File: src/rtl/adc.sv
// Counter-based ADC datapath: comparator synchronizer, settle-delay timer,
// saturating conversion counter and output latch, sequenced by an external FSM.
module adc #(
  parameter int WIDTH        = 8,
  parameter int DELAY_CYCLES = 4
) (
  input  logic             clk,
  input  logic             rst_n,
  input  logic             counter_en,
  input  logic             latch_en,
  input  logic             delay_en,
  input  logic             reset_counter,
  input  logic             compared_value,
  output logic             delay_completed,
  output logic             of_r,
  output logic [WIDTH-1:0] pwm_r
);

  localparam int            DW        = $clog2(DELAY_CYCLES + 1);
  localparam logic [DW-1:0] DELAY_MAX = DW'(DELAY_CYCLES);

  logic             sync_q;
  logic             cmp_s;
  logic [DW-1:0]    delay_cnt;
  logic [WIDTH-1:0] cnt;
  logic             ovf;

  assign delay_completed = (delay_cnt == DELAY_MAX);

  // The comparator is asynchronous to clk, so it is only ever used after two flops.
  always_ff @(posedge clk or negedge rst_n) begin
    if (!rst_n) begin
      sync_q <= 1'b0;
      cmp_s  <= 1'b0;
    end else begin
      sync_q <= compared_value;
      cmp_s  <= sync_q;
    end
  end

  always_ff @(posedge clk or negedge rst_n) begin
    if (!rst_n) begin
      delay_cnt <= '0;
    end else if (!delay_en) begin
      delay_cnt <= '0;
    end else if (delay_cnt != DELAY_MAX) begin
      delay_cnt <= delay_cnt + 1'b1;
    end
  end

  // Counter saturates at all-ones instead of wrapping; ovf stays set until cleared.
  always_ff @(posedge clk or negedge rst_n) begin
    if (!rst_n) begin
      cnt <= '0;
      ovf <= 1'b0;
    end else if (reset_counter) begin
      cnt <= '0;
      ovf <= 1'b0;
    end else if (counter_en && cmp_s) begin
      if (cnt != '1) begin
        cnt <= cnt + 1'b1;
      end else begin
        ovf <= 1'b1;
      end
    end
  end

  always_ff @(posedge clk or negedge rst_n) begin
    if (!rst_n) begin
      pwm_r <= '0;
      of_r  <= 1'b0;
    end else if (latch_en) begin
      pwm_r <= cnt;
      of_r  <= ovf;
    end
  end

endmodule

File: config.mk
export PLATFORM = asap7
export DESIGN_NAME = adc
export DESIGN_NICKNAME = d
export VERILOG_FILES = /design/src/rtl/adc.sv
export SDC_FILE = /design/constraint.sdc
export NUM_CORES = 1
export LEC_CHECK = 0
export BUFFER_PORTS_ARGS = -buffer_cell BUFx2_ASAP7_75t_R
export CORE_ASPECT_RATIO = 0.7
export CORE_UTILIZATION = 25
export CORNER = TC
export CTS_BUF_LIST = BUFx4_ASAP7_75t_R BUFx8_ASAP7_75t_R
export CTS_CLUSTER_SIZE = 12
export DETAILED_ROUTE_END_ITERATION = 6
export PLACE_DENSITY_LB_ADDON = 0.1
export SLEW_MARGIN = 10
export SYNTH_ARGS = -nofsm -noshare
export SYNTH_HDL_FRONTEND = slang
export SYNTH_SLANG_ARGS = --single-unit
File: constraint.sdc
# times in ps, capacitances in fF
create_clock -name clk -period 360 [get_ports clk]
set_input_delay 36 -clock clk [delete_from_list [all_inputs] [get_ports clk]]
set_output_delay 36 -clock clk [all_outputs]
set_load 2 [all_outputs]
Word level (Yosys, flattened, before mapping)
Cells that the tools add are included.

cells by class
  add/subtract/negate cells = 2
  eq/ne operators = 5
  mux-type cells = 8
  reduce and logical (&&, ||, !) cells = 5

operators by type and width
  kind                                                    number
  2-to-1 mux 8 bit                                        3
  adder 8 x 1 -> 8 bit (second input constant)            1
  inequality test 8 bit (second input constant)           1
  2-to-1 mux 3 bit                                        2
  AND reduction 2 bit                                     2
  nonzero test 2 bit                                      2
  adder 3 x 1 -> 3 bit (second input constant)            1
  equality test 3 bit (second input constant)             1
  2-to-1 mux 1 bit                                        3
  inequality test 3 bit (second input constant)           1
  inequality test 2 x 1 -> 1 bit (second input constant)  1
  inequality test 2 bit (second input constant)           1
  logical AND 1 bit                                       1

word-level totals
  register bits = 23
  input bits = 7
  output and inout bits = 10
  word-level logic and storage cells = 27

Longest topological paths before layout
Gate-level depths: netlist (run 1).

  word-level depth = 4
  mapped depth = 5
  mapped depth without buffers = 4

Worst setup path after synthesis (run 1)
Ideal clock, no wire load.

  path kind = register -> register
  start point = register cnt[0]
  end point = register cnt[1]
  arrival = 227.9 ps
  data required time = 339.9 ps
  slack = 112.0 ps
  cell stages (with the launch flop) = 6
  buffers on the path = 1
  path through = DFFASRHQNx1 -> OR4x1 -> OA211x2 -> BUFx6f -> NAND2x1 -> AND3x2

between the ends
  longest elaborated chain between the ends = 4

RTL lines
  what                      line  source
  start: declaration        25    logic [WIDTH-1:0] cnt;
  start signal: assignment  61    cnt <= cnt + 1'b1;
  adder 8 x 1 -> 8 bit      61
  2-to-1 mux 8 bit          60    if (cnt != '1) begin
  2-to-1 mux 8 bit          59    end else if (counter_en && cmp_s) begin
  2-to-1 mux 8 bit          56    end else if (reset_counter) begin

Several ways; a longest one is shown, not always the timed one. The select of a mux whose other input is x is not followed.
A chain may end at the register's enable or synchronous reset.

Final worst setup path (run 1)
Ends and elaborated chain as after synthesis.

==> impl_metrics.ini, run 1 <==
[synth]
synth.most_common_cell = DFFASRHQNx1
ys_types = 23
yosys.area.top_type = DFFASRHQNx1
ys.warnings.count = 1
synth_flop_cell = DFFASRHQNx1
synthTopCellsByArea = DFFASRHQNx1, OA21x2, NAND2x1, INVx1, OR4x1
syn_inst = 104
synthArstFlopShare_pct = 100
synth_area_um2 = 15.7
synth_seq_cells = 23
synth_top_cell_area_share_pct = 55.5
synth_area_per_cell_um2 = 0.151
synth_top_cells_by_count = DFFASRHQNx1, INVx1, NAND2x1, OA21x2
seq_area_frac_synth_pct = 55.5

[run_status]
status = finished clean

[floorplan]
die_w_um = 11.5
start_util_pct = 25.7
boundaryPins = 17
num_rows = 24
die_y_um = 8.63
core_um2 = 61.2
die_area_um2 = 99.1

[critical_path]
crit_end = cnt[1]$_DFFE_PN0P_
worstRegToRegCells = 4
timing.rr.start = cnt[0]$_DFFE_PN0P_
critical_path.cell_chain = OR4x1 -> OA211x2 -> NAND2x1 -> AND3x2
cp-startpoint = cnt[0]$_DFFE_PN0P_
max_stage_delay_ps = 88
regToRegEndpoint = cnt[1]$_DFFE_PN0P_
arrival_ps = 298
r2r_slack_ps = 100
crit_fanout = 9
critPathRequiredTime_ps = 398
criticalPathCategory = reg2reg
cp-start-kind = flip-flop
cp-end-kind = flip-flop
cp_slowest_cell = DFFASRHQNx1

[sta]
period_needed_ps = 260
setup_slack_ps = 100
period_share_pct = 72.2
grt_setup_unrepaired = no
setup_violations = 0
slew_violations = 0
tightest_slew_ps = 106
clock_skew_ps = 2.36
final_hold_viol_count = 0
fin_tns_setup_ps = 0
fmax_mhz = 3850
slew_headroom_pct = 66.8

[clock_network]
cts_made_buffers = 3
cts_resized = 0
insertion_delay_ps = 53
clock-sinks = 23
clockBufferDepth = 2
clkSlewWorstSetupHoldPaths_ps = 25
cts_tree = built
htreeDepth = 1
clk_root_buffer_cell = BUFx4

[detailed_routing]
vias = 1019
wirelength_um = 257
wl_per_cell_um = 1.31
drc = 0
firstDrtPassIters = 2
ant_nets = 0
post_drt_via_cell_ratio = 5.20
first_iter_violations = 8

[layout]
drive_above_1_share_pct = 31.1
diodes = 0
final_nets = 156
area_growth_syn_to_layout_pct = 25.2
postLayoutCellArea_um2 = 19.7
stdcell_count = 196

[pwr]
p_int_uw = 80.8
power_density_nw_per_um2 = 6120
vdd_drop_max_uv = 1980
p_leak_uw = 0.0115
p_sw_uw = 39.7
p_comb_share_pct = 18.3
swShare_pct = 32.9
p_seq_share_pct = 48.3
p_clk_share_pct = 33.5

[global_route]
grt_start_max_net_pins = 24
grt_usage_pct = 3.41
grt_pass1_vias = 916
grt_pass1_wl_um = 432
grt.overflow.total = 0

[placed_design]
dpl_worst_slack_ps = 102
place_congestion = 0.483
dpl_cell_area_um2 = 19.0
port_buffers = 16
dpl.hpwl_um = 184
dp_cells = 187

[worst_hold_path]
hp-class = in2async

[run]
drv_cap = 0
-- worst min path at each step --
| stage | depth (start not counted) | endpoint | start | slack [ps] |
|---|---|---|---|---|
| finish | 2 | cnt[2]$_DFFE_PN0P_ | rst_n | 8 |
| global route | 3 | ovf$_DFFE_PN0P_ | reset_counter | 9 |
| CTS | 3 | ovf$_DFFE_PN0P_ | reset_counter | 8 |
| detailed placement | 1 | sync_q$_DFF_PN0_ | compared_value | 41 |
| global placement | 1 | sync_q$_DFF_PN0_ | compared_value | 42 |
| floorplan | 0 | cmp_s$_DFF_PN0_ | rst_n | 15 |
-- stage by stage --
stage	utilization, %	total power (µW)	hold WS [ps]
after detailed placement	31.0	81.1	41.5
after global placement	31.0	81.1	41.5
final	32.1	121	8.33
after floorplan	-	74.9	14.8
after global routing	32.1	126	9.12
after CTS	32.1	123	8.10
-- final cells by class --
cell class              instances  area (µm²)
well taps                      48        1.40
clock buffers                   3       0.306
clock inverters                 1      0.0583
multi-input cells              58        5.83
fillers                       305        41.6
repair buffers                 21        1.53
tie cells                      23        1.01
flip-flops and latches         23        8.72
inverters                      19       0.831
-- logic make-up after synthesis --
group,after synthesis,share of synthesized area (%)
AOI/OAI and AO/OA,23,15.6
xor gates and xnor gates,2,2.13
buffers and inverters,22,7.14
and+or+nand+nor,33,19.4
other,1,0.278
DFF,23,55.5
-- worst max-delay path: cells and delay by family, from the launching register on --
| family | cells | cell delay [ps] |
|---|---|---|
| and+or+nand+nor | 3 | 102 |
| DFF | 1 | 88 |
| AOI/OAI and AO/OA | 1 | 53 |
-- metal layers --
metal / GRT usage [%] / wire length [µm]
M3: 5.92 / 104
M6: 0 / 0
M4: 1.76 / 18
M2: 8.09 / 126
M5: 0.970 / 8
M7: 0 / 0
-- what timing repair did --
item | in CTS | in global routing
hold buffers | 5 | 0
setup buffers | 0 | 0
hold endpoints to repair | 27 | 0
endpoints found under the setup margin | 0 | 0
-- cell usage in the layout (no fill, tap or decap), types with 3 or more instances in the layout --
master / synthesis / layout
NAND2x1: 11 / 11
AND3x1: 5 / 5
AOI21x1: 4 / 4
NOR2x1: 3 / 3
INVx1: 19 / 19
BUFx2: 2 / 21
DFFASRHQNx1: 23 / 23
OA21x2: 11 / 11
BUFx4: 0 / 3
OR4x1: 5 / 5
OAI21x1: 3 / 3
TIEHIx1: 1 / 23
-- flip-flops by register name, summed over array words and instances, names as in the netlist --
| signal | count |
|---|---|
| ovf | 1 |
| cnt | 8 |
| delay_cnt | 3 |
| pwm_r | 8 |
| sync_q | 1 |
| cmp_s | 1 |
| of_r | 1 |
-- power by group through the flow --
stage | registers [µW] | logic (µW) | clock network [µW]
floorplan | 59.4 | 15.4 | 0
global placement | 59.7 | 21.4 | 0
detailed placement | 59.8 | 21.4 | 0
CTS | 58.1 | 22.3 | 42.2
global route | 58.4 | 23.6 | 43.9
finish | 58.2 | 22.0 | 40.3
No activity file was read; power rests on OpenSTA's default activity.
==> run 2, diff against run 1 <==
- clock period: 360 -> 270 ps (I/O delays scaled with it)
==> run 2 against run 1 <==
  * Core utilization up 0.98 points
  * Wire length up 2.3%
  * Count of clock-buffer cells in the layout unchanged
  * Worst setup slack worse by 80 ps
  * Register-to-register slack worse by 80 ps
  * Power up 33%
==> impl_metrics.ini, run 2 (synthesis results as in run 1) <==
[run_status]
status = finished clean

[floorplan]
boundaryPins = 17
die_y_um = 8.63
start_util_pct = 25.7
die_w_um = 11.5
die_area_um2 = 99.1
core_um2 = 61.2
num_rows = 24

[detailed_routing]
vias = 1042
drc = 0
first_iter_violations = 49
ant_nets = 0
firstDrtPassIters = 2
post_drt_via_cell_ratio = 5.13
wl_per_cell_um = 1.30
wirelength_um = 263

[critical_path]
max_stage_delay_ps = 80
cp_num_buf_inv = 0
timing.rr.start = cnt[4]$_DFFE_PN0P_
arrival_ps = 287
crit_fanout = 5
regToRegEndpoint = ovf$_DFFE_PN0P_
cp-end-kind = flip-flop
criticalPathCategory = reg2reg
critPathTopFamily = simple AND/OR/NAND/NOR gates
critical_path.cell_chain = OR5x2 -> OR2x2 -> OR4x1 -> AOI21x1
r2r_slack_ps = 20
cp_slowest_cell = DFFASRHQNx1
critPathRequiredTime_ps = 307
cp-start-kind = flip-flop
worstRegToRegCells = 4

[global_route]
grt_start_max_net_pins = 24
grt_usage_pct = 3.46
grt_pass1_wl_um = 441
grt.overflow.total = 0
grt_pass1_vias = 926

[clock_network]
insertion_delay_ps = 53
cts_resized = 0
cts_tree = built
clk_root_buffer_cell = BUFx4
clock-sinks = 23
cts_made_buffers = 3
htreeDepth = 1
clkSlewWorstSetupHoldPaths_ps = 24
clockBufferDepth = 2

[layout]
final.fill_count = 304
drive_above_1_share_pct = 34.2
area_growth_syn_to_layout_pct = 29.0
stdcell_count = 203
diodes = 0
top_regs = cnt: 8 flops, pwm_r: 8 flops, delay_cnt: 3 flops
layout_common_cells = DFFASRHQNx1, TIEHIx1, BUFx2
final_nets = 163

[sta]
slew_violations = 0
tightest_slew_ps = 106
fmax_mhz = 4000
setup_violations = 0
period_needed_ps = 250
final_hold_viol_count = 0
grt_setup_unrepaired = no
slew_headroom_pct = 66.9
period_share_pct = 92.5
fin_tns_setup_ps = 0
clock_skew_ps = 3.00

[worst_hold_path]
hp-class = in2async

[pwr]
p_seq_share_pct = 48.0
p_sw_uw = 51.5
vdd_drop_max_uv = 2410
p_comb_share_pct = 19.4
power_density_nw_per_um2 = 7890
power.total_uw = 160
p_leak_uw = 0.0128
p_clk_share_pct = 32.6
p_int_uw = 109
swShare_pct = 32.2

[run]
drv_cap = 0

[placed_design]
dpl.hpwl_um = 197
dp_cells = 193
place_congestion = 0.512
port_buffers = 16
==> run 2: power by group through the flow <==
stage	combinational, µW	sequential [µW]	clock [µW]
6_report	31.1	76.8	52.1
4_1_cts	31.3	76.8	54.8
5_1_grt	33.2	77.2	56.6
3_5_place_dp	30.0	78.9	0
3_3_place_gp	29.9	78.9	0
2_1_floorplan	20.6	79.2	0
==> run 2: how the worst max path moves through the flow <==
stage	start	end	slack [ps]	depth (start not counted)
global route	cnt[4]$_DFFE_PN0P_	ovf$_DFFE_PN0P_	13	4
global placement	cnt[4]$_DFFE_PN0P_	ovf$_DFFE_PN0P_	23	4
finish	cnt[4]$_DFFE_PN0P_	ovf$_DFFE_PN0P_	20	4
CTS	cnt[4]$_DFFE_PN0P_	ovf$_DFFE_PN0P_	21	4
floorplan	cnt[0]$_DFFE_PN0P_	cnt[1]$_DFFE_PN0P_	22	5
detailed placement	cnt[4]$_DFFE_PN0P_	ovf$_DFFE_PN0P_	20	4
==> run 2: routing by layer <==
| layer | vias up | wire (µm) | GRT usage, % |
|---|---|---|---|
| M2 | 579 | 122 | 8.10 |
| M6 | 0 | 0 | 0 |
| M4 | 10 | 20 | 1.95 |
| M7 | - | 0 | 0 |
| M1 | 414 | - | - |
| M5 | 0 | 9 | 1.10 |
| M3 | 39 | 110 | 5.89 |
==> run 2: per-stage QoR <==
step / worst slack, ps / instance area [µm²] / utilization, % / hold WS [ps]
3_5_place_dp: 20.4 / 19.5 / 31.8 / 32.5
4_1_cts: 20.5 / 20.2 / 33.0 / 0.331
6_report: 20.3 / 20.3 / 33.1 / 0.926
5_1_grt: 13.4 / 20.3 / 33.1 / 3.29
3_3_place_gp: 23.1 / 19.5 / 31.8 / 32.6
2_1_floorplan: 22.0 / 16.7 / - / 5.84
==> run 2: layout make-up <==
| cell class | instances | area (µm²) | area share (%) |
|---|---|---|---|
| flip-flops and latches | 23 | 8.72 | 43.0 |
| tie cells | 23 | 1.01 | 4.96 |
| well taps | 48 | 1.40 | 6.90 |
| clock buffers | 3 | 0.306 | 1.51 |
| multi-input cells | 58 | 5.83 | 28.8 |
| inverters | 19 | 0.831 | 4.10 |
| repair buffers | 28 | 2.13 | 10.5 |
| clock inverters | 1 | 0.0583 | 0.288 |
==> run 2: repair_timing <==
| action | in CTS | in global routing |
|---|---|---|
| endpoints found under the hold margin | 28 | 1 |
| setup buffers | 0 | 0 |
| hold buffers | 5 | 1 |
==> run 3, diff against run 2 <==
- ABC_AREA: unset -> 1
- SETUP_SLACK_MARGIN: unset -> 5.0
==> run 3 against run 2 <==
  * The run now ends with hold timing unresolved
  * Clock power hardly changed
  * Critical path depth grew 1
  * Core utilization decreased by 1.2 points
  * Final cell count rose by 2.0%
  * Worst setup slack improved by 24 ps
  * Critical path type unchanged
  * Die area rose by 6.9%
  * Highest routed layer unchanged
  * Sequential cell count did not move
  * Sequential share of layout area down 1.9 points
  * Global-route usage rose by 0.13 points
  * Register-to-register slack better by 24 ps
==> impl_metrics.ini, run 3 <==
[layout]
diodes = 0
top_regs = cnt: 8 flops, pwm_r: 8 flops, delay_cnt: 3 flops
drive_above_1_share_pct = 26.1
layout_common_cells = DFFASRHQNx1, TIEHIx1, BUFx2
area_growth_syn_to_layout_pct = 24.1
postLayoutCellArea_um2 = 21.2
final.fill_count = 329
final_nets = 165

[floorplan]
die_y_um = 8.92
die_area_um2 = 106
boundaryPins = 17
num_rows = 25
core_um2 = 66.3
start_util_pct = 25.8
die_w_um = 11.9

[sta]
period_share_pct = 83.4
fmax_mhz = 4440
slew_violations = 0
period_needed_ps = 225
slew_headroom_pct = 67.0
grt_setup_unrepaired = no
fin_tns_setup_ps = 0
tightest_slew_ps = 105
hold-worst-slack_ps = -0.648
final_hold_viol_count = 2
clock_skew_ps = 2.75
setup_violations = 0

[synth]
seq_area_frac_synth_pct = 51.0
synth_seq_cells = 23
synth_top_cells_by_count = DFFASRHQNx1, INVx1, NOR2x1, AOI21x1, NAND2x1
synth_comb_area_leader = simple AND/OR/NAND/NOR gates
synth-compound-area-share_pct = 16.6
ys.warnings.count = 1
synth_flop_cell = DFFASRHQNx1
ys_types = 22
synthTopCellsByArea = DFFASRHQNx1, AOI21x1, NAND3x1, NOR2x1, INVx1
synthAdderAreaFrac_pct = 0
syn_inst = 112
yosys.area.top_type = DFFASRHQNx1
synthSimpleGateAreaFrac_pct = 21.0
synthArstFlopShare_pct = 100
synth_area_um2 = 17.1
synthXorXnorAreaFrac_pct = 3.75
synth_top_cell_area_share_pct = 51.0
synth.most_common_cell = DFFASRHQNx1
synth_area_per_cell_um2 = 0.153

[placed_design]
dpl.hpwl_um = 220
port_buffers = 16
dpl_cell_area_um2 = 20.5
place_congestion = 0.550

[pwr]
p_leak_uw = 0.0127
vdd_drop_max_uv = 1970
power_density_nw_per_um2 = 9170

[critical_path]
cp_num_buf_inv = 0
critical_path.cell_chain = NOR2x2 -> NAND2x2 -> OAI21x1 -> AOI21x1 -> AOI21x1
critPathTopFamily = compound AO/OA/AOI/OAI gates
criticalPathCategory = reg2reg
critPathRequiredTime_ps = 306
cp_slowest_cell = DFFASRHQNx1
crit_fanout = 6
cp-end-kind = flip-flop
r2r_slack_ps = 45
arrival_ps = 261
cp-start-kind = flip-flop
worstRegToRegCells = 5
path_depth = 5
critPathMostFrequentCell = AOI21x1
max_stage_delay_ps = 77

[detailed_routing]
first_iter_violations = 15
wirelength_um = 280
wl_m4_um = 17
firstDrtPassIters = 2
wl_m2_um = 139
m3_length_um = 114
vias = 1051
post_drt_via_cell_ratio = 5.08
ant_nets = 0
drc = 0
wl_per_cell_um = 1.35

[clock_network]
cts_resized = 0
insertion_delay_ps = 53
clockBufferDepth = 2
cts_made_buffers = 3
clock-sinks = 23
cts_tree = built
clk_root_buffer_cell = BUFx4
htreeDepth = 1
clkSlewWorstSetupHoldPaths_ps = 25

[global_route]
grt_pass1_wl_um = 473
grt_start_max_net_pins = 24
grt_pass1_vias = 1005
grt_usage_pct = 3.59
grt.overflow.total = 0

[run_status]
status = finished with violations
violations = hold timing

[run]
drv_cap = 0

[worst_hold_path]
hp-class = in2async
## run 3: changes by cell type in the layout (fill, tap and decap cells not counted), moves of 3 or more
| cell | change |
|---|---|
| AO21x1 | +3 |
| AOI21x1 | +5 |
| BUFx3 | -4 |
| NAND2x1 | -3 |
| NAND3x1 | +6 |
| NOR2x1 | +8 |
| OA21x2 | -7 |
| OAI21x1 | +4 |
| OR4x1 | -5 |
## run 3: power by group
group	total [µW]	leakage (µW)	internal, µW	switching [µW]
logic	53.4	0.00863	23.3	30.0
registers	88.8	0.00362	81.4	7.41
clock network	52.2	0.000409	21.2	31.0
## run 3: area by class of cell
| type | count | area, µm² | share of cell area [%] |
|---|---|---|---|
| flip-flops and latches | 23 | 8.72 | 41.1 |
| multi-input cells | 64 | 7.06 | 33.3 |
| repair buffers | 23 | 1.71 | 8.05 |
| well taps | 50 | 1.46 | 6.88 |
| tie cells | 23 | 1.01 | 4.75 |
| inverters | 20 | 0.889 | 4.20 |
| clock buffers | 3 | 0.306 | 1.44 |
| clock inverters | 1 | 0.0583 | 0.275 |
## run 3: cell families after synthesis
group / count (synthesis)
other: 1
DFF: 23
xor gates and xnor gates: 4
AOI/OAI and AO/OA: 26
buffers and inverters: 24
and+or+nand+nor: 34
## run 3: per-layer routing
metal	vias to the layer above	GRT usage (%)	share of wire, %
M3	31	5.82	41
M1	415	-	-
M4	10	1.73	6.1
M7	-	0	0
M2	595	9.17	50
M6	0	0	0
M5	0	1.01	3.2
## run 3: metrics by stage
| stage | utilization (%) | power, µW | hold slack [ps] | setup slack [ps] | instances |
|---|---|---|---|---|---|
| finish | 32.0 | 194 | -0.648 | 44.8 | 207 |
| global route | 32.0 | 203 | 2.07 | 35.2 | 207 |
| CTS | 32.0 | 198 | 1.05 | 42.2 | 207 |
| detailed placement | 30.9 | 144 | 32.5 | 40.2 | 198 |
| global placement | 30.9 | 143 | 32.6 | 39.3 | 198 |
| floorplan | - | 134 | 5.84 | 48.5 | 134 |
## run 3: path summary, 6_finish.rpt
kind,to,startpoint
worst max-delay path,cnt[0]$_DFFE_PN0P_,cnt[1]$_DFFE_PN0P_
worst min-delay path,of_r$_DFFE_PN0P_,rst_n
worst max register to register,cnt[0]$_DFFE_PN0P_,cnt[1]$_DFFE_PN0P_
worst min register to register,cmp_s$_DFF_PN0_,sync_q$_DFF_PN0_
max in group asynchronous,cnt[1]$_DFFE_PN0P_,rst_n
min in group clk,ovf$_DFFE_PN0P_,reset_counter
## run 3: timing repair
item	4_1_cts	5_1_grt
setup buffers	0	0
hold buffers	5	0
endpoints found under the hold margin	28	0
## run 3: worst reg2reg max path, stage delays in order, from the launching register on
cell         delay, ps
DFFASRHQNx1         77
NOR2x2              28
NAND2x2             19
OAI21x1             48
AOI21x1             22
AOI21x1             15
